The PDK used here is IHP SG13G2 with a modified .lib file: the timing, capacitance and power values were changed, while the .lef, .gds and wire RC files are unchanged. All results below are for the modified .lib, and differ from what the original PDK gives.

**src/rtl/hw_call_stack_pkg.sv**
```systemverilog
// Shared definitions for the hardware return-address stack.
package hw_call_stack_pkg;

  localparam int STACK_DEPTH = 16;
  localparam int STACK_SP_W  = 5;
  localparam int STACK_DW    = 8;

  // Pop request kind after resolving pop_1/pop_2 priority (pop_2 wins).
  // CMD_PUSH is carried separately as the push_stack strobe.
  typedef enum logic [1:0] {
    CMD_NONE = 2'd0,
    CMD_PUSH = 2'd1,
    CMD_POP1 = 2'd2,
    CMD_POP2 = 2'd3
  } stack_cmd_e;

endpackage

```
**src/rtl/hw_call_stack_regfile.sv**
```systemverilog
// Byte-wide storage array: one synchronous write port, two async read ports.
// Contents are never reset; the top module gates reads by the entry count.
module hw_call_stack_regfile
  import hw_call_stack_pkg::*;
#(
  parameter int DEPTH = STACK_DEPTH,
  parameter int AW    = $clog2(DEPTH)
) (
  input  logic                clock,
  input  logic                we,
  input  logic [AW-1:0]       waddr,
  input  logic [STACK_DW-1:0] wdata,
  input  logic [AW-1:0]       raddr_a,
  input  logic [AW-1:0]       raddr_b,
  output logic [STACK_DW-1:0] rdata_a,
  output logic [STACK_DW-1:0] rdata_b
);

  logic [STACK_DW-1:0] mem_q [DEPTH];

  // Write port: single byte per cycle.
  always_ff @(posedge clock) begin
    if (we) begin
      mem_q[waddr] <= wdata;
    end
  end

  assign rdata_a = mem_q[raddr_a];
  assign rdata_b = mem_q[raddr_b];

endmodule

```
**src/rtl/hw_call_stack.sv**
```systemverilog
// Return-address stack: stack pointer, command decode, sticky error flags
// and gating of the two top-of-stack read ports.
//
// Command interface: push_stack / pop_1_stack / pop_2_stack are single-cycle
// strobes sampled on every rising clock edge; there is no back-pressure. A
// command that cannot be honoured is dropped in full and raises a sticky flag.
// The new top is visible combinationally in the cycle after the edge.
module hw_call_stack
  import hw_call_stack_pkg::*;
#(
  parameter int DEPTH = STACK_DEPTH,
  parameter int SP_W  = STACK_SP_W
) (
  input  logic                clock,
  input  logic                reset,
  input  logic                push_stack,
  input  logic [STACK_DW-1:0] stack_in,
  input  logic                pop_1_stack,
  input  logic                pop_2_stack,
  input  logic                clr_err,
  output logic [STACK_DW-1:0] stack_out,
  output logic [STACK_DW-1:0] stack_out_2,
  output logic [SP_W-1:0]     depth,
  output logic                empty,
  output logic                full,
  output logic                overflow,
  output logic                underflow,
  output logic                proto_err
);

  localparam int AW = $clog2(DEPTH);

  logic [SP_W-1:0] sp_q, sp_d;
  logic            overflow_q, overflow_d;
  logic            underflow_q, underflow_d;
  logic            proto_err_q, proto_err_d;

  stack_cmd_e      pop_cmd;
  logic            has_1, has_2, is_full;
  logic [AW-1:0]   addr_top, addr_m1, addr_m2;
  logic            we;
  logic [AW-1:0]   waddr;
  logic [STACK_DW-1:0] rdata_a, rdata_b;

  assign has_1   = (sp_q >= SP_W'(1));
  assign has_2   = (sp_q >= SP_W'(2));
  assign is_full = (sp_q == SP_W'(DEPTH));

  // Only the low address bits matter; out-of-range values are gated below.
  assign addr_top = AW'(sp_q);
  assign addr_m1  = AW'(sp_q - SP_W'(1));
  assign addr_m2  = AW'(sp_q - SP_W'(2));

  // Resolve pop priority: pop_2 wins over pop_1.
  always_comb begin
    pop_cmd = CMD_NONE;
    if (pop_2_stack) begin
      pop_cmd = CMD_POP2;
    end else if (pop_1_stack) begin
      pop_cmd = CMD_POP1;
    end
  end

  // Next-state decode for sp, write port and sticky flags.
  always_comb begin
    sp_d        = sp_q;
    we          = 1'b0;
    waddr       = addr_top;
    overflow_d  = overflow_q  & ~clr_err;
    underflow_d = underflow_q & ~clr_err;
    proto_err_d = proto_err_q & ~clr_err;

    if (pop_1_stack && pop_2_stack) begin
      proto_err_d = 1'b1;
    end

    case (pop_cmd)
      CMD_NONE: begin
        if (push_stack) begin
          if (!is_full) begin
            we    = 1'b1;
            waddr = addr_top;
            sp_d  = sp_q + SP_W'(1);
          end else begin
            overflow_d = 1'b1;
          end
        end
      end
      CMD_POP1: begin
        if (has_1) begin
          if (push_stack) begin
            // Replace the top in place; net depth change is zero.
            we    = 1'b1;
            waddr = addr_m1;
          end else begin
            sp_d = sp_q - SP_W'(1);
          end
        end else begin
          underflow_d = 1'b1;
        end
      end
      CMD_POP2: begin
        if (has_2) begin
          if (push_stack) begin
            // Drop two, push one: new top lands where the second byte was.
            we    = 1'b1;
            waddr = addr_m2;
            sp_d  = sp_q - SP_W'(1);
          end else begin
            sp_d = sp_q - SP_W'(2);
          end
        end else begin
          underflow_d = 1'b1;
        end
      end
      default: begin
      end
    endcase

    // Reset dominates any command issued in the same cycle.
    if (reset) begin
      we = 1'b0;
    end
  end

  // State registers with synchronous reset.
  always_ff @(posedge clock) begin
    if (reset) begin
      sp_q        <= '0;
      overflow_q  <= 1'b0;
      underflow_q <= 1'b0;
      proto_err_q <= 1'b0;
    end else begin
      sp_q        <= sp_d;
      overflow_q  <= overflow_d;
      underflow_q <= underflow_d;
      proto_err_q <= proto_err_d;
    end
  end

  hw_call_stack_regfile #(
    .DEPTH (DEPTH),
    .AW    (AW)
  ) u_regfile (
    .clock   (clock),
    .we      (we),
    .waddr   (waddr),
    .wdata   (stack_in),
    .raddr_a (addr_m1),
    .raddr_b (addr_m2),
    .rdata_a (rdata_a),
    .rdata_b (rdata_b)
  );

  assign stack_out   = has_1 ? rdata_a : '0;
  assign stack_out_2 = has_2 ? rdata_b : '0;
  assign depth       = sp_q;
  assign empty       = (sp_q == '0);
  assign full        = is_full;
  assign overflow    = overflow_q;
  assign underflow   = underflow_q;
  assign proto_err   = proto_err_q;

endmodule

```
**config.mk**
```make
export PLATFORM = ihp-sg13g2
export DESIGN_NAME = hw_call_stack
export DESIGN_NICKNAME = d
export VERILOG_FILES = /design/src/rtl/hw_call_stack_pkg.sv /design/src/rtl/hw_call_stack_regfile.sv /design/src/rtl/hw_call_stack.sv
export SDC_FILE = /design/constraint.sdc
export NUM_CORES = 1
export LEC_CHECK = 0
export ABC_CLOCK_PERIOD_IN_PS = 1600
export BUFFER_PORTS_ARGS = -buffer_cell sg13g2_buf_2
export CAP_MARGIN = 20
export CORE_MARGIN = 35
export CORE_UTILIZATION = 55
export CTS_CLUSTER_SIZE = 7
export DETAILED_ROUTE_END_ITERATION = 10
export LIB_FILES = /design/modified/sg13g2_stdcell_typ_1p20V_25C.lib
export MAX_ROUTING_LAYER = Metal4
export PLACE_DENSITY_LB_ADDON = 0.08
export SYNTH_ARGS = -nofsm -noshare
export SYNTH_HDL_FRONTEND = slang
export SYNTH_SLANG_ARGS = --single-unit
```
**constraint.sdc**
```tcl
create_clock -name clock -period 1.6 [get_ports clock]
set_input_delay 0.48 -clock clock [delete_from_list [all_inputs] [get_ports clock]]
set_output_delay 0.48 -clock clock [all_outputs]
set_load 0.005 [all_outputs]
```
**ihp-sg13g2_excerpts/config.mk**
```make
# From ihp-sg13g2/config.mk (excerpt)
# The design's config.mk overrides what is set with ?=.
export DONT_USE_CELLS += \
sg13g2_lgcp_1 \
sg13g2_sighold \
sg13g2_slgcp_1 \
sg13g2_dfrbp_2
export MIN_ROUTING_LAYER    ?= Metal2
export MAX_ROUTING_LAYER    ?= Metal5
```
**ihp-sg13g2_excerpts/tech.lef**
```lef
# From ihp-sg13g2/lef/sg13g2_tech.lef (excerpt)
LAYER Metal2
  TYPE ROUTING ;
  DIRECTION VERTICAL ;
  PITCH 0.48 ;
  WIDTH 0.20 ;
END Metal2
LAYER Metal3
  TYPE ROUTING ;
  DIRECTION HORIZONTAL ;
  PITCH 0.42 ;
  WIDTH 0.20 ;
END Metal3
LAYER Metal4
  TYPE ROUTING ;
  DIRECTION VERTICAL ;
  PITCH 0.48 ;
  WIDTH 0.20 ;
END Metal4
LAYER Metal5
  TYPE ROUTING ;
  DIRECTION HORIZONTAL ;
  PITCH 0.42 ;
  WIDTH 0.20 ;
END Metal5
# From ihp-sg13g2/lef/sg13g2_stdcell.lef (excerpt)
SITE CoreSite
  CLASS CORE ;
  SIZE 0.48 BY 3.78 ;
END CoreSite
```
**ihp-sg13g2_excerpts/setRC.tcl**
```tcl
# From ihp-sg13g2/setRC.tcl (excerpt)
# Resistance in kohm and capacitance in pF, per um of wire. Final timing uses extracted values instead.
set_layer_rc -layer Metal2 -resistance 2.53519E-03 -capacitance 1.69121E-04
set_layer_rc -layer Metal3 -resistance 1.54329E-03 -capacitance 1.82832E-04
set_layer_rc -layer Metal4 -resistance 6.31424E-04 -capacitance 1.66454E-04
set_layer_rc -layer Metal5 -resistance 6.84051E-04 -capacitance 8.57431E-05
set_wire_rc -signal -resistance 2.07259E-03 -capacitance 1.73072E-04
set_wire_rc -clock -resistance 2.48603E-03 -capacitance 1.44812E-04
```
**ihp-sg13g2_excerpts/modified/cells.lib**
```liberty
/* modified .lib: these are not the original PDK's values */
/* Excerpt of the modified library that the flow read. It holds, for a selection of cell families,
   the type with the most total area after synthesis of the first run. Some cells of the worst setup
   path after synthesis of the first run are included. Some of that path's arcs have their delay
   table, with only the index points near the path's slews and loads. Where several tables fit an
   arc's edges, the slowest sets its delay; tables that set no delay on this path are left out.
   Further tables are examples, with their first few index points only. Everything else is left out.
   */
/* /design/modified/sg13g2_stdcell_typ_1p20V_25C.lib (modified) */
library (sg13g2_stdcell_typ_1p20V_25C) {
  delay_model : table_lookup;
  capacitive_load_unit (1,pf);
  leakage_power_unit : "1pW";
  time_unit : "1ns";
  voltage_unit : "1V";
  nom_voltage : 1.2;
  power_lut_template (POWER_7x7ds1) {
    variable_1 : input_transition_time;
    variable_2 : total_output_net_capacitance;
  }
  lu_table_template (TIMING_DELAY_7x7ds1) {
    variable_1 : input_net_transition;
    variable_2 : total_output_net_capacitance;
  }
  power_lut_template (passive_POWER_7x1ds1) {
    variable_1 : input_transition_time;
  }
  cell (sg13g2_a21oi_1) {
    area : 9.072;
    cell_leakage_power : 49.2251;
    pin (Y) {
      direction : "output";
      function : "!((A1*A2)+B1)";
      timing () {
        related_pin : "A1";
        timing_sense : negative_unate;
        timing_type : combinational;
        cell_rise (TIMING_DELAY_7x7ds1) {
          index_1 ("0.0186, 0.0966");
          index_2 ("0.001, 0.0234");
          values ( \
            "0.0450338, 0.171555", \
            "0.0697419, 0.202716" \
          );
        }
      }
    }
    pin (A1) {
      direction : "input";
      capacitance : 0.00289336;
    }
    pin (A2) {
      direction : "input";
      capacitance : 0.00292751;
    }
    pin (B1) {
      direction : "input";
      capacitance : 0.00276316;
    }
  }
  cell (sg13g2_and2_1) {
    area : 9.072;
    cell_leakage_power : 105.96;
    pin (X) {
      direction : "output";
      function : "(A*B)";
      timing () {
        related_pin : "A";
        timing_sense : positive_unate;
        timing_type : combinational;
        cell_rise (TIMING_DELAY_7x7ds1) {
          index_1 ("0.0186, 0.0966");
          index_2 ("0.001, 0.0234, 0.039");
          values ( \
            "0.0424304, 0.0864525, 0.114422", \
            "0.0630318, 0.107677, 0.135598" \
          );
        }
      }
    }
    pin (A) {
      direction : "input";
      capacitance : 0.00340703;
    }
    pin (B) {
      direction : "input";
      capacitance : 0.0033984;
    }
  }
  cell (sg13g2_buf_1) {
    area : 7.2576;
    cell_leakage_power : 98.1821;
    pin (X) {
      direction : "output";
      function : "A";
      timing () {
        related_pin : "A";
        timing_sense : positive_unate;
        timing_type : combinational;
        cell_rise (TIMING_DELAY_7x7ds1) {
          index_1 ("0.0186, 0.0966, 0.174, 0.3294");
          index_2 ("0.039, 0.0648, 0.108");
          values ( \
            "0.103279, 0.150032, 0.22813", \
            "0.125369, 0.172048, 0.250266", \
            "0.139323, 0.186081, 0.264194", \
            "0.160021, 0.206568, 0.284589" \
          );
        }
      }
      internal_power () {
        related_pin : "A";
        rise_power (POWER_7x7ds1) {
          index_1 ("0.0186, 0.0966, 0.174");
          index_2 ("0.001, 0.0234");
          values ( \
            "0.00531441, 0.00569571", \
            "0.00506204, 0.00537457", \
            "0.00509737, 0.00532664" \
          );
        }
      }
    }
    pin (A) {
      direction : "input";
      capacitance : 0.00226339;
    }
  }
  cell (sg13g2_buf_2) {
    area : 9.072;
    pin (X) {
      direction : "output";
      function : "A";
      timing () {
        related_pin : "A";
        timing_sense : positive_unate;
        timing_type : combinational;
        cell_rise (TIMING_DELAY_7x7ds1) {
          index_1 ("0.0966, 0.174, 0.3294");
          index_2 ("0.001, 0.0468, 0.078");
          values ( \
            "0.0607805, 0.10707, 0.135486", \
            "0.0765265, 0.123779, 0.152238", \
            "0.0993148, 0.149316, 0.177312" \
          );
        }
      }
    }
    pin (A) {
      direction : "input";
      capacitance : 0.00261926;
    }
  }
  cell (sg13g2_dfrbpq_1) {
    area : 48.9888;
    cell_leakage_power : 296.099;
    pin (Q) {
      direction : "output";
      function : "IQ";
      timing () {
        related_pin : "CLK";
        timing_sense : non_unate;
        timing_type : rising_edge;
        cell_rise (TIMING_DELAY_7x7ds1) {
          index_1 ("0.0186, 0.0966");
          index_2 ("0.001, 0.0234");
          values ( \
            "0.175069, 0.248143", \
            "0.217149, 0.290866" \
          );
        }
      }
    }
    pin (CLK) {
      direction : "input";
      capacitance : 0.00335131;
      internal_power () {
        rise_power (passive_POWER_7x1ds1) {
          index_1 ("0.0186, 0.0966, 0.174");
          values ( \
            "0.0106049, 0.0102341, 0.0102594" \
          );
        }
      }
    }
    pin (D) {
      direction : "input";
      capacitance : 0.00171774;
    }
    pin (RESET_B) {
      direction : "input";
      capacitance : 0.00615486;
    }
    ff (IQ,IQN) {
      clear : "RESET_B'";
      clocked_on : "CLK";
      next_state : "D";
    }
  }
  cell (sg13g2_inv_1) {
    area : 5.4432;
    cell_leakage_power : 37.8019;
    pin (Y) {
      direction : "output";
      function : "!(A)";
      timing () {
        related_pin : "A";
        timing_sense : negative_unate;
        timing_type : combinational;
        cell_rise (TIMING_DELAY_7x7ds1) {
          index_1 ("0.0186, 0.0966, 0.174");
          index_2 ("0.001, 0.0234, 0.039");
          values ( \
            "0.0135727, 0.056032, 0.0845704", \
            "0.02629, 0.0840701, 0.113746", \
            "0.0326431, 0.10628, 0.139416" \
          );
        }
      }
    }
    pin (A) {
      direction : "input";
      capacitance : 0.00306817;
    }
  }
  cell (sg13g2_mux4_1) {
    area : 38.1024;
    cell_leakage_power : 246.437;
    pin (X) {
      direction : "output";
      function : "(A0*(!S0*!S1))+(A1*(S0*!S1))+(A2*(!S0*S1))+(A3*(S0*S1))";
      timing () {
        related_pin : "S0";
        timing_sense : negative_unate;
        timing_type : combinational;
        when : "(A2 * !A3 * S1)";
        cell_fall (TIMING_DELAY_7x7ds1) {
          index_1 ("0.174, 0.3294");
          index_2 ("0.001, 0.0234, 0.039");
          values ( \
            "0.210345, 0.275724, 0.30804", \
            "0.240447, 0.305671, 0.337856" \
          );
        }
      }
      internal_power () {
        related_pin : "S1";
        rise_power (POWER_7x7ds1) {
          index_1 ("0.0186, 0.0966, 0.174");
          index_2 ("0.001, 0.0234, 0.039");
          values ( \
            "0.00587481, 0.00611118, 0.00614728", \
            "0.0061066, 0.00639289, 0.0064117", \
            "0.00632144, 0.00653798, 0.00659486" \
          );
        }
      }
    }
    pin (A0) {
      direction : "input";
      capacitance : 0.00294934;
    }
    pin (A1) {
      direction : "input";
      capacitance : 0.00292532;
    }
    pin (A2) {
      direction : "input";
      capacitance : 0.00294791;
    }
    pin (A3) {
      direction : "input";
      capacitance : 0.00301338;
    }
    pin (S0) {
      direction : "input";
      capacitance : 0.00874371;
    }
    pin (S1) {
      direction : "input";
      capacitance : 0.00531913;
    }
  }
  cell (sg13g2_nand2_1) {
    area : 7.2576;
    cell_leakage_power : 38.9979;
    pin (Y) {
      direction : "output";
      function : "!(A*B)";
      timing () {
        related_pin : "A";
        timing_sense : negative_unate;
        timing_type : combinational;
        cell_rise (TIMING_DELAY_7x7ds1) {
          index_1 ("0.0186, 0.0966, 0.174");
          index_2 ("0.001, 0.0234, 0.039");
          values ( \
            "0.027716, 0.10597, 0.158717", \
            "0.0533208, 0.158006, 0.212635", \
            "0.0660987, 0.199236, 0.260389" \
          );
        }
      }
    }
    pin (A) {
      direction : "input";
      capacitance : 0.00294365;
    }
    pin (B) {
      direction : "input";
      capacitance : 0.00303768;
    }
  }
  cell (sg13g2_nor2_1) {
    area : 7.2576;
    cell_leakage_power : 63.8511;
    pin (Y) {
      direction : "output";
      function : "!(A+B)";
    }
    pin (A) {
      direction : "input";
      capacitance : 0.00346638;
    }
    pin (B) {
      direction : "input";
      capacitance : 0.00332773;
    }
  }
  cell (sg13g2_nor2b_1) {
    area : 9.072;
    pin (Y) {
      direction : "output";
      function : "!(A+!B_N)";
      timing () {
        related_pin : "B_N";
        timing_sense : positive_unate;
        timing_type : combinational;
        cell_fall (TIMING_DELAY_7x7ds1) {
          index_1 ("0.0186, 0.0966, 0.174");
          index_2 ("0.001, 0.0234, 0.039");
          values ( \
            "0.0436072, 0.0835601, 0.109457", \
            "0.0683196, 0.109146, 0.135101", \
            "0.08366, 0.125212, 0.151216" \
          );
        }
      }
    }
    pin (A) {
      direction : "input";
      capacitance : 0.00333277;
    }
    pin (B_N) {
      direction : "input";
      capacitance : 0.00258316;
    }
  }
  cell (sg13g2_o21ai_1) {
    area : 9.072;
    cell_leakage_power : 70.9184;
    pin (Y) {
      direction : "output";
      function : "!((A1+A2)*B1)";
      timing () {
        related_pin : "A1";
        timing_sense : negative_unate;
        timing_type : combinational;
        cell_rise (TIMING_DELAY_7x7ds1) {
          index_1 ("0.0186, 0.0966");
          index_2 ("0.001, 0.0234");
          values ( \
            "0.0688467, 0.230336", \
            "0.0982087, 0.263713" \
          );
        }
      }
    }
    pin (A1) {
      direction : "input";
      capacitance : 0.00428187;
    }
    pin (A2) {
      direction : "input";
      capacitance : 0.00424256;
    }
    pin (B1) {
      direction : "input";
      capacitance : 0.00407623;
    }
  }
  cell (sg13g2_or4_1) {
    area : 14.5152;
    cell_leakage_power : 103.01;
    pin (X) {
      direction : "output";
      function : "(A+B+C+D)";
      timing () {
        related_pin : "A";
        timing_sense : positive_unate;
        timing_type : combinational;
        cell_rise (TIMING_DELAY_7x7ds1) {
          index_1 ("0.0186, 0.0966, 0.174");
          index_2 ("0.001, 0.0234");
          values ( \
            "0.047285, 0.0960337", \
            "0.077441, 0.126083", \
            "0.0982793, 0.147785" \
          );
        }
      }
    }
    pin (A) {
      direction : "input";
      capacitance : 0.00256197;
    }
    pin (B) {
      direction : "input";
      capacitance : 0.00247218;
    }
    pin (C) {
      direction : "input";
      capacitance : 0.00243975;
    }
    pin (D) {
      direction : "input";
      capacitance : 0.00235847;
    }
  }
  cell (sg13g2_tiehi) {
    area : 7.2576;
    cell_leakage_power : 31.3557;
    pin (L_HI) {
      direction : "output";
      function : "1";
    }
  }
  cell (sg13g2_xnor2_1) {
    area : 14.5152;
    cell_leakage_power : 81.8021;
    pin (Y) {
      direction : "output";
      function : "!(A^B)";
      timing () {
        related_pin : "A";
        timing_sense : non_unate;
        timing_type : combinational;
        cell_rise (TIMING_DELAY_7x7ds1) {
          index_1 ("0.0186, 0.0966, 0.174");
          index_2 ("0.001, 0.0234, 0.039");
          values ( \
            "0.0641874, 0.21997, 0.326089", \
            "0.0966866, 0.257928, 0.364477", \
            "0.116876, 0.290713, 0.398183" \
          );
        }
      }
    }
    pin (A) {
      direction : "input";
      capacitance : 0.00635262;
    }
    pin (B) {
      direction : "input";
      capacitance : 0.00574979;
    }
  }
}
```
The following results are with the modified .lib, not the original.
== Word-level counts from Yosys, hierarchy flattened ==
Memories as Yosys holds them, arrays and structs flattened.
Cells that the tools add are included.
Word-level totals
  register bits after elaboration: 8
  bits in latches: 0
  bits in writable memories: 128
  memory bits (read-only): 0
  bits of input ports: 14
  output and inout bits: 26
  logic and storage cells: 59
  memories: 1
Cells by class
  add/sub/neg operators: 3
  $mul: 0
  divide/modulo/power cells: 0
  order comparisons: 2
  equality and inequality tests: 8
  shift-type cells: 0
  muxes and demuxes: 32
  bitwise gates (word level): 4
  reductions and logical operators: 5
Memory list
  u_regfile.mem_q: words 16, bits a word 8, rd ports 2, clocked after memory_dff 0, wr ports 1, line hw_call_stack_regfile.sv:19  | logic [STACK_DW-1:0] mem_q [DEPTH];
Operator list (count)
  $mux 5: 6
  $mux 4: 4
  $mux 8: 2
  $pmux 5 s3: 1
  $mux 1: 14
  $ne 2x2->1 const B: 5
  $pmux 4 s2: 1
  $reduce_and 6->1: 1
  $add 5x1->5 const B: 1
  $eq 5x5->1 const B: 1
  $ge 5x1->1 const B: 1
  $ge 5x2->1 const B: 1
  $logic_not 5->1: 1
  $sub 5x1->5 const B: 1
  $sub 5x2->5 const B: 1
  $eq 2x2->1 const B: 2
  $mux 2: 2
  $and 1x1->1: 3
  $pmux 1 s3: 1
  $reduce_bool 3->1: 1
  $logic_not 2->1: 1
  $pmux 1 s2: 1
  $logic_and 1x1->1: 1
  $not 1->1: 1

== Depth between registers and ports, before layout ==
Gate-level depths: netlist of the first run.
  word-level depth: 7
  gate-level depth with buffers: 10
  mapped depth without buffers: 6

== Hierarchy ==
From an unflattened synthesis of the first run, not the netlist that was laid out.
Unflattened totals
  cells, all modules: 606
  area, all modules: 14080.2 sq um
Modules (own cells, without submodules)
  hw_call_stack_regfile: instances 1, cells an instance 453, area each 12276.8 sq um
  hw_call_stack: instances 1, cells an instance 153, area each 1803.4 sq um

== Worst setup path before layout of the first run ==
Ideal clock, no wire load.
  path kind: flip-flop to output port
  start point: register sp_q[1], in the netlist depth[1]
  end point: output port stack_out[1]
  arrival time: 1.191 ns
  slack: -0.071 ns
  stages on the path, launching flop included: 8
  buffers on the path: 4
  path through: dfrbpq_1 buf_8 buf_1 buf_2 buf_1 mux4_1 mux4_1 nor2b_1
On the way
  longest elaborated chain between the ends: 3
  elaborated cells on any way between the ends: 4
RTL lines
  start: declaration: line hw_call_stack.sv:33  | logic [SP_W-1:0] sp_q, sp_d;
  start signal: assignment: line hw_call_stack.sv:134  | sp_q <= sp_d;
  $sub 5x1->5
  $mem_v2 16x8
  $mux 8 *: line hw_call_stack.sv:155  | assign stack_out = has_1 ? rdata_a : '0;
  end: declaration: line hw_call_stack.sv:21  | output logic [STACK_DW-1:0] stack_out,
Mark *: on every way between the ends. The rest lies on a longest branch, timed or not.

== Worst setup path after layout of the first run ==
  start point: register sp_q[2], in the netlist depth[2]
  end point: output port stack_out[2]
The elaborated chain is that of the path after synthesis.

== Use of the excerpt's cells after synthesis of the first run ==
Cells by type
  dfrbpq_1: count 136, total area 6662.5 sq um
  mux4_1: count 71, total area 2705.3 sq um
  buf_1: count 48, total area 348.4 sq um
  nor2_1: count 36, total area 261.3 sq um
  a21oi_1: count 26, total area 235.9 sq um
  nand2_1: count 31, total area 225.0 sq um
  nor2b_1: count 16, total area 145.2 sq um
  xnor2_1: count 7, total area 101.6 sq um
  buf_2: count 11, total area 99.8 sq um
  and2_1: count 7, total area 63.5 sq um
  o21ai_1: count 7, total area 63.5 sq um
  or4_1: count 3, total area 43.5 sq um
  inv_1: count 7, total area 38.1 sq um
  tiehi: count 1, total area 7.3 sq um
  other types (20): count 207, total area 3374.4 sq um
  total: count 614, total area 14375.1 sq um

== Worst setup path after synthesis of the first run, arc by arc ==
Ideal clock, no wire load.
Start of the path
  path kind: flip-flop to output port
  clock arrival at the launching flip-flop: 0.0000 ns
Arcs
  dfrbpq_1: arc CLK->Q, transitions rise->rise, input transition 0.0000 ns, load capacitance 0.0137 pF, cell delay 0.2064 ns
  buf_8: arc A->X, transitions rise->rise, input transition 0.0738 ns, load capacitance 0.0342 pF, cell delay 0.0622 ns
  buf_1: arc A->X, transitions rise->rise, input transition 0.0213 ns, load capacitance 0.0396 pF, cell delay 0.1052 ns
  buf_2: arc A->X, transitions rise->rise, input transition 0.1100 ns, load capacitance 0.0721 pF, cell delay 0.1330 ns
  buf_1: arc A->X, transitions rise->rise, input transition 0.1011 ns, load capacitance 0.1042 pF, cell delay 0.2442 ns
  mux4_1: arc S0->X, transitions rise->fall, input transition 0.2794 ns, load capacitance 0.0030 pF, cell delay 0.2365 ns
  mux4_1: arc A3->X, transitions fall->fall, input transition 0.0348 ns, load capacitance 0.0026 pF, cell delay 0.1487 ns
  nor2b_1: arc B_N->Y, transitions fall->fall, input transition 0.0305 ns, load capacitance 0.0050 pF, cell delay 0.0545 ns
End of the path
  arrival time: 1.1909 ns
  data required time: 1.1200 ns
  slack: -0.0709 ns

The following results are with the modified .lib, not the original.
==> out/metrics.cfg, run 1 <==
[layout]
nets = 925
num_antenna_cells = 0
drive_gt1_share_pct = 23.2
area_growth_pct = 30.5

[hold_path]
min_path_cells = 2
min-delay-start = underflow
hold_path.class = register to register
min_to = underflow

[synth]
yosysMostFrequentCell = mux2_1
synth_top_area_share_pct = 46.3
yosys_warnings = 1
ys.flop_type = dfrbpq_1
synthTopCellsByCount = 140 x mux2_1, 136 x dfrbpq_1, 71 x mux4_1
yosysUniqueCellTypes = 34
ys_seq_elements = 136
synthCells = 614
synth.largest_area_cell = dfrbpq_1
syn-cell-area_um2 = 14400
syn_area_per_cell_um2 = 23.4
ys_seq_area_share_pct = 46.3
synthTopCellsByArea = dfrbpq_1 46%, mux4_1 19%, mux2_1 18%

[sta]
worstMarginPinSlew_ns = 0.221
fin_ws_ns = -0.0295
fmax_mhz = 614
finalSetupTns_ns = -0.216
finalSetupViolCount = 14
final.setup_skew_ns = 0.00401
drv_fanout = 1
period_minus_slack_ns = 1.63
hold_viol_final = 0
fin_crit_sh_pct = 102
hold_slack_ns = 0.327
maxSlewViolCount = 0
slew_headroom_pct = 91.2
grt_setup_unrepaired = true

[die]
dieArea_um2 = 53700
coreArea_um2 = 25600
dieHeight_um = 232
row_count = 42
tap_cells = 0
ioPinCount = 40
fp.dieW_um = 232
initial_core_util_pct = 56.1

[setup_path]
r2r_slack_ns = 0.10
r2r_start = depth[1]
endpoint_kind = output pin
worstPathRequired_ns = 1.12
cp-start-kind = register
criticalPathCategory = register to output pin
reg2reg_depth = 14
reg2reg_to = u_regfile.mem_q[9][2]
worstPathArrival_ns = 1.15
crit_fanout = 5

[run]
maxCapViolations = 0

[detailed_routing]
wl_per_cell_um = 33.7
drc = 0
wirelength_mm = 30.9
drtAntennaViolNets = 0
via_count = 5776
drt_iter0_drc = 339
firstDrtPassIters = 4
via_per_inst = 6.30

[global_route]
grt_use_total_pct = 10.5
grt_pass1_vias = 6239
grt_use_metal2_pct = 18.7
busiest_layer = Metal2
use_metal4_pct = 0.403
grt_max_degree = 17
antenna_found_initial = 0
grt_remaining_overflow = 0
grt_first_pass_wirelength_mm = 46.7
metal3_usage_pct = 12.0

[pwr]
powerDensity_nw_per_um2 = 1000
p_leak_nw = 361
power_frac_clock_pct = 22.7
ir_drop_v = 0.00873
internal_power_mw = 13.5
seqPwrFrac_pct = 36.6
p_switching_mw = 5.31
comb_power_share_pct = 40.7
switching_share_pct = 28.3

[clocking]
clkSinkCount = 136
clk_path_buf_depth = 3
ctsRootBufferMaster = buf_8
ctsHoldBuffers = 0
clk_pin_slew_worst_paths_ns = 0.02
clk_latency_ns = 0.23
htree_levels = 5
tritoncts = done
cts_buffers = 49

[status]
violations = max-fanout violations, negative setup slack
status = finished, violations left

[placement]
port_buffers = 39
hpwl_mm = 22.3
gp_congestion = 0.612

[power groups by stage]
stage                     combinational, mW  clock, mW  sequential [mW]
after floorplan                        4.54          0             6.63
after global placement                 6.29          0             6.83
after detailed placement               6.34          0             6.89
after CTS                              7.44       4.28             6.87
after global routing                   8.15       4.47             6.99
final                                  7.65       4.25             6.87
[layer usage]
metal	vias up	routed length [µm]
Metal5	-	0
Metal4	0	1350
Metal3	177	13400
Metal2	2675	16200
Metal1	2924	-
[cell type report]
class                      count  area (µm²)
timing repair buffer         182        2280
inverter                       8        45.4
tie                          136         987
fill                        1025        6850
clock buffer                  57        1620
multi-input combinational    398        7150
sequential                   136        6670
[cell usage in the layout (no fill, tap or decap), drive strengths merged]
| master | netlist | routed |
|---|---|---|
| buf | 71 | 239 |
| mux2 | 140 | 140 |
| tiehi | 1 | 136 |
| dfrbpq | 136 | 136 |
| mux4 | 71 | 71 |
| nor2 | 37 | 37 |
| nand2 | 31 | 31 |
| a21oi | 26 | 26 |
| nor2b | 16 | 16 |
| a22oi | 11 | 11 |
| inv | 8 | 8 |
| nor3 | 8 | 8 |
| xnor2 | 7 | 7 |
| and2 | 7 | 7 |
| o21ai | 7 | 7 |
| a21o | 6 | 6 |
| nand2b | 6 | 6 |
| nand3 | 6 | 6 |
| nor4 | 4 | 4 |
| or4 | 3 | 3 |
| nand4 | 3 | 3 |
| or3 | 3 | 3 |
| or2 | 2 | 2 |
| nand3b | 2 | 2 |
| a221oi | 1 | 1 |
| xor2 | 1 | 1 |
[critical path, stage by stage, from the launching register on]
cell,delay [ns]
dfrbpq_2,0.21
buf_1,0.05
nor3_2,0.07
xnor2_1,0.15
buf_8,0.08
buf_8,0.04
mux4_1,0.20
nor2b_1,0.06
buf_2,0.05
[worst max-delay path by stage]
| stage | from | to | slack (ns) | cells after the start |
|---|---|---|---|---|
| floorplan | depth[0] | stack_out_2[0] | 0.03 | 8 |
| global placement | pop_1_stack | u_regfile.mem_q[14][2] | -0.01 | 9 |
| detailed placement | pop_1_stack | u_regfile.mem_q[14][0] | -0.02 | 9 |
| CTS | depth[0] | stack_out[2] | -0.06 | 7 |
| global route | depth[1] | stack_out_2[3] | -0.12 | 9 |
| finish | depth[2] | stack_out[2] | -0.03 | 8 |
[cell families (layout without fill, tap and decap cells)]
logic type                Yosys count  after routing  share of synthesized area, %
muxes                             211            211                          36.5
DFF                               136            136                          46.3
and+or+nand+nor                   128            128                          7.78
buffers and inverters              79            247                          4.99
AOI/OAI and AO/OA                  51             51                          3.54
xor gates and xnor gates            8              8                         0.808
other                               1            136                        0.0505
[flip-flops by register name, summed over array words and instances (netlist names)]
| name | count |
|---|---|
| depth | 5 |
| overflow | 1 |
| proto_err | 1 |
| u_regfile.mem_q | 128 |
| underflow | 1 |
[metrics by stage]
step                util [%]  worst slack [ns]  instances  instance area [µm²]  power [mW]
global route            73.2            -0.119        917                18800        19.6
floorplan                  -            0.0336        749                15400        11.2
global placement        63.5           -0.0105        833                16300        13.1
CTS                     72.8           -0.0560        915                18600        18.6
detailed placement      63.5           -0.0207        833                16300        13.2
finish                  73.2           -0.0295        917                18800        18.8
[what timing repair did]
| item | CTS | global route |
|---|---|---|
| gates cloned | 0 | 0 |
| setup buffers | 25 | 6 |
| pin swaps | 15 | 15 |
| endpoints found under the setup margin | 16 | 94 |
| gates resized for setup | 79 | 18 |
| endpoints found under the hold margin | 0 | 0 |
Power figures use the tool's default switching activity.
==> run 2, diff against run 1 <==
--- a/config.mk
+++ b/config.mk
@@ -17,4 +17,5 @@
 export PLACE_DENSITY_LB_ADDON = 0.08
 export SYNTH_ARGS = -nofsm -noshare
 export SYNTH_HDL_FRONTEND = slang
+export SYNTH_HIERARCHICAL = 1
 export SYNTH_SLANG_ARGS = --single-unit
The following results are with the modified .lib, not the original.
==> run 2 against run 1 <==
The flow still finishes with violations (max-fanout violations, negative setup slack). Non-clock buffer count is 51 higher. Critical path depth is 1 higher. Routed wire length is 6.9% higher. Fmax is 12% lower. Combinational power is 15% lower. Global-route usage is 0.87 points higher. Critical path type unchanged.
==> out/metrics.cfg, run 2 <==
[setup_path]
cpMaxStageDelayCell = dfrbpq_2
criticalPathCategory = register to output pin
worstPathRequired_ns = 1.12
worstPathCellList = nor2_2, xor2_1, buf_4, buf_2, mux4_1, a22oi_1, nand2_1, and2_1, buf_2
endpoint_kind = output pin
critPathTopFamily = simple AND/OR/NAND/NOR gates
crit_fanout = 6
max_stage_delay_ns = 0.22
path_common_cell = buf_2
timing.critical_path.buf_inv = 3
worstPathArrival_ns = 1.36
cp-start-kind = register

[sta]
fin_ws_ns = -0.244
worstMarginPinSlew_ns = 0.172
maxSlewViolCount = 0
final.setup_skew_ns = 0.00558
hold_viol_final = 0
fmax_mhz = 542
grt_setup_unrepaired = true
drv_fanout = 1
slew_headroom_pct = 93.2
period_minus_slack_ns = 1.84
fin_crit_sh_pct = 115
finalSetupViolCount = 31

[status]
violations = max-fanout violations, negative setup slack
status = finished, violations left

[clocking]
htree_levels = 5
clk_latency_ns = 0.23
ctsHoldBuffers = 0
clkSinkCount = 136
clk_pin_slew_worst_paths_ns = 0.02
cts_buffers = 49
clk_path_buf_depth = 3
tritoncts = done
ctsRootBufferMaster = buf_8

[global_route]
grt_first_pass_wirelength_mm = 48.6
grt_max_degree = 17
grt_use_total_pct = 11.3
grt_pass1_vias = 6426
antenna_found_initial = 0
grt_remaining_overflow = 0

[detailed_routing]
wl_per_cell_um = 34.3
via_per_inst = 6.47
via_count = 6231
drtAntennaViolNets = 0
wirelength_mm = 33.0
drt_iter0_drc = 401
drc = 0
firstDrtPassIters = 4

[layout]
fin_cells = 963
seq_area_um2 = 6670
drive_gt1_share_pct = 26.6
fillers = 939
final_cell_mix = 136 x tiehi, 132 x dfrbpq_1, 131 x mux2_1, 92 x buf_2, 84 x buf_1
regMostFlops = u_regfile/mem_q
largest_reg_flops = 128
final_util_pct = 76.6
layout_commonest_cell = tiehi
multiInputGateArea_um2 = 6890
nets = 971
area_growth_pct = 34.8
num_antenna_cells = 0

[pwr]
finalPower_mw = 17.1
comb_power_share_pct = 37.9
p_leak_nw = 332
switching_share_pct = 27.3
p_switching_mw = 4.67
powerDensity_nw_per_um2 = 902
power_frac_clock_pct = 24.9
ir_drop_v = 0.0819
seqPwrFrac_pct = 37.2
internal_power_mw = 12.4

[synth]
yosysMostFrequentCell = dfrbpq_1
ys_seq_area_share_pct = 47.3
syn-cell-area_um2 = 14100
synthTopCellsByArea = dfrbpq_1 47%, mux4_1 17%, mux2_1 17%
synthTopCellsByCount = 136 x dfrbpq_1, 131 x mux2_1, 64 x mux4_1
yosysUniqueCellTypes = 33
ys_seq_elements = 136
synth.largest_area_cell = dfrbpq_1
yosys_warnings = 4
synthCells = 606
ys.flop_type = dfrbpq_1
synth_top_area_share_pct = 47.3
syn_area_per_cell_um2 = 23.2

[run]
maxCapViolations = 0

[die]
coreArea_um2 = 24800
initial_core_util_pct = 56.8
dieHeight_um = 230
row_count = 41
fp.dieW_um = 230
dieArea_um2 = 52900
tap_cells = 0
ioPinCount = 40

[hold_path]
hold_path.class = register to register

[placement]
port_buffers = 39
placed_cells = 862
hpwl_mm = 23.4
gp_congestion = 0.629

## run 2: area by class of cell
class	instances	share of cell area, %
Clock buffer	57	8.53
Inverter	8	0.268
Multi-Input combinational cell	393	36.3
Sequential cell	136	35.1
Tie cell	136	5.20
Timing Repair Buffer	233	14.6
## run 2: cell families (layout without fill, tap and decap cells)
group / after synthesis / count (layout) / synth area share, %
flops: 136 / 136 / 47.3
mux: 195 / 195 / 34.2
simple gates: 127 / 127 / 7.91
other cells: 2 / 136 / 0.103
buf+inv: 75 / 298 / 4.97
xor+xnor: 4 / 4 / 0.412
compound gates: 67 / 67 / 5.08
## run 2: power groups by stage
stage | combinational, mW | clock, mW | sequential [mW]
3_3_place_gp | 5.38 | 0 | 6.31
5_1_grt | 6.78 | 4.45 | 6.47
2_1_floorplan | 3.80 | 0 | 6.17
6_report | 6.48 | 4.26 | 6.38
4_1_cts | 6.05 | 4.26 | 6.36
3_5_place_dp | 5.43 | 0 | 6.37
## run 2: repair_timing
item                       in CTS  in global routing
setup buffers                  36                 24
resized for setup              71                 49
pin swaps                      41                 40
setup endpoints to repair     145                150
hold endpoints to repair        0                  0
## run 2: path summary, 6_finish.rpt
path | start | slack (ns) | end | cells after the start
worst max-delay path | depth[1] | -0.24 | stack_out[3] | 9
worst min-delay path | u_regfile/mem_q[13][1] | 0.33 | u_regfile/mem_q[13][1] | 1
worst max register to register | depth[1] | -0.04 | u_regfile/mem_q[8][0] | 18
worst min register to register | u_regfile/mem_q[13][1] | 0.33 | u_regfile/mem_q[13][1] | 1
## run 2: per-stage QoR
stage	setup WS (ns)	TNS [ns]	area, µm²	hold slack [ns]
after detailed placement	-0.319	-24.94	16300	0.329
after global placement	-0.360	-27.50	16300	0.316
final	-0.244	-3.27	19000	0.334
after floorplan	0.000712	0	15100	0.306
after CTS	-0.230	-9.51	18700	0.334
after global routing	-0.302	-6.53	19000	0.346
## run 2: routing by layer
layer   track usage (%)  wire length, µm
Metal2             20.4            17000
Metal4            0.734             2010
Metal3             12.6            14000
Metal5                -                0
==> run 3, diff against run 2 <==
--- a/config.mk
+++ b/config.mk
@@ -5,11 +5,11 @@
 export SDC_FILE = /design/constraint.sdc
 export NUM_CORES = 1
 export LEC_CHECK = 0
-export ABC_CLOCK_PERIOD_IN_PS = 1600
+export ABC_CLOCK_PERIOD_IN_PS = 2250
 export BUFFER_PORTS_ARGS = -buffer_cell sg13g2_buf_2
 export CAP_MARGIN = 20
 export CORE_MARGIN = 35
-export CORE_UTILIZATION = 55
+export CORE_UTILIZATION = 23
 export CTS_CLUSTER_SIZE = 7
 export DETAILED_ROUTE_END_ITERATION = 10
 export LIB_FILES = /design/modified/sg13g2_stdcell_typ_1p20V_25C.lib
==> constraint.sdc (replaced) <==
create_clock -name clock -period 2.25 [get_ports clock]
set_input_delay 0.675 -clock clock [delete_from_list [all_inputs] [get_ports clock]]
set_output_delay 0.675 -clock clock [all_outputs]
set_load 0.005 [all_outputs]
The following results are with the modified .lib, not the original.
==> run 3 against run 2 <==
The flow finishes with violations (max-fanout violations). Via count fell by 13%. Core utilization fell by 48 points. Critical path depth did not move.
==> out/metrics.cfg, run 3 (synthesis results as in run 2) <==
[status]
status = finished, violations left
violations = max-fanout violations

[setup_path]
r2r_slack_ns = 0.21
worstPathRequired_ns = 1.57
criticalPathCategory = register to output pin
r2r_start = depth[2]
cpMaxStageDelayCell = dfrbpq_2
crit_fanout = 8
reg2reg_depth = 12
reg2reg_to = u_regfile/mem_q[3][4]
crit_end = stack_out_2[7]
endpoint_kind = output pin
startpoint = depth[1]
cp-start-kind = register
worstPathCellList = xnor2_1, buf_8, buf_1, buf_4, mux4_1, a22oi_1, nand2_1, and2_1, buf_2
worstPathArrival_ns = 1.45
max_stage_delay_ns = 0.24

[die]
dieHeight_um = 317
tap_cells = 0
coreArea_um2 = 59800
initial_core_util_pct = 23.5
row_count = 64
fp.dieW_um = 317
ioPinCount = 40
dieArea_um2 = 101000

[detailed_routing]
via_per_inst = 6.25
firstDrtPassIters = 4
topRoutingLayerUsed = Metal4
drt_iter0_drc = 293
wirelength_mm = 38.1
via_count = 5435
drtAntennaViolNets = 0
drc = 0
metal3_length_mm = 18.3
wl_metal2_mm = 19.0
wl_per_cell_um = 43.8
wl_metal4_um = 733

[global_route]
grt_first_pass_wirelength_mm = 54.2
grt_max_degree = 17
antenna_found_initial = 0
grt_remaining_overflow = 0
grt_pass1_vias = 6119
grt_use_total_pct = 6.81

[sta]
final.setup_skew_ns = 0.00346
fin_ws_ns = 0.123
hold_viol_final = 0
fin_crit_sh_pct = 94.5
period_minus_slack_ns = 2.13
maxSlewViolCount = 0
fmax_mhz = 470
drv_fanout = 1
finalSetupTns_ns = 0
grt_setup_unrepaired = false
worstMarginPinSlew_ns = 0.277
slew_headroom_pct = 89.0
hold_slack_ns = 0.332
finalSetupViolCount = 0

[pwr]
seqPwrFrac_pct = 39.7
ir_drop_v = 0.00919
p_switching_mw = 3.21
p_leak_nw = 1520
power_frac_clock_pct = 27.2
powerDensity_nw_per_um2 = 657
comb_power_share_pct = 33.2
internal_power_mw = 8.17
switching_share_pct = 28.2

[layout]
drive_gt1_share_pct = 17.1
final_cell_mix = 136 x tiehi, 133 x dfrbpq_1, 131 x mux2_1
nets = 877
regMostFlops = u_regfile/mem_q
area_growth_pct = 22.9
seq_area_um2 = 6670
fin_cells = 870
fillers = 3940
layout_commonest_cell = tiehi
largest_reg_flops = 128
multiInputGateArea_um2 = 6730

[placement]
port_buffers = 39
place_ws_ns = 0.0741
placed_cells = 808
hpwl_mm = 27.7
gp_congestion = 0.588

[clocking]
ctsRootBufferMaster = buf_8
clk_path_buf_depth = 3
htree_levels = 5
clk_latency_ns = 0.22
clkSinkCount = 136
tritoncts = done
cts_buffers = 49
clk_pin_slew_worst_paths_ns = 0.02

[run]
maxCapViolations = 0

[hold_path]
hold_path.class = register to register

-- run 3: cell types whose count changed in the layout (fill, tap and decap cells not counted), sizes merged --
cell | previous run | this run
buf | 290 | 196
antennanp | 0 | 1
-- run 3: metal layers --
metal | vias to the layer above | global-route usage [%]
Metal1 | 2818 | -
Metal2 | 2545 | 11.0
Metal3 | 72 | 8.73
Metal5 | - | -
Metal4 | 0 | 0.265
-- run 3: area by class of cell --
class	instances	area share [%]
tie	136	5.70
timing repair buffer	139	7.27
multi-input combinational	393	38.9
clock buffer	57	9.36
antenna	1	0.0314
sequential	136	38.5
inverter	8	0.262
-- run 3: worst min-delay path by stage --
stage,start,end,slack [ns],cells past startpoint
6_report,proto_err,proto_err,0.33,2
5_1_grt,u_regfile/mem_q[0][5],u_regfile/mem_q[0][5],0.34,1
4_1_cts,u_regfile/mem_q[0][5],u_regfile/mem_q[0][5],0.33,1
3_5_place_dp,u_regfile/mem_q[8][4],u_regfile/mem_q[8][4],0.33,1
3_3_place_gp,proto_err,proto_err,0.31,2
2_1_floorplan,proto_err,proto_err,0.31,2
-- run 3: through the flow --
stage / instance area [µm²] / power, mW / utilization (%)
2_1_floorplan: 15100 / 7.05 / -
3_3_place_gp: 15600 / 8.27 / 26.1
3_5_place_dp: 15600 / 8.28 / 26.1
4_1_cts: 17200 / 11.5 / 28.8
5_1_grt: 17300 / 11.9 / 28.9
6_report: 17300 / 11.4 / 28.9
-- run 3: timing repair --
action / in CTS / in global routing
endpoints found under the setup margin: 14 / 13
setup buffers: 2 / 2
hold buffers: 0 / 0
gates cloned: 0 / 0
pin swaps: 2 / 4
gates resized for setup: 7 / 15
-- run 3: worst max-delay path: cells and delay by family, from the launching register on --
family / cells / cell delay [ns]
AO/OA/AOI/OAI: 1 / 0.12
AND/OR/NAND/NOR: 2 / 0.16
flip-flops: 1 / 0.24
multiplexers: 1 / 0.20
buffers and inverters: 4 / 0.35
XOR/XNOR: 1 / 0.15
-- run 3: power groups by stage --
stage	Clock, mW	Combinational, mW	Sequential, mW
floorplan	0	2.67	4.39
global placement	0	3.76	4.51
finish	3.09	3.77	4.51
global route	3.27	4.09	4.59
detailed placement	0	3.75	4.53
CTS	3.15	3.81	4.52
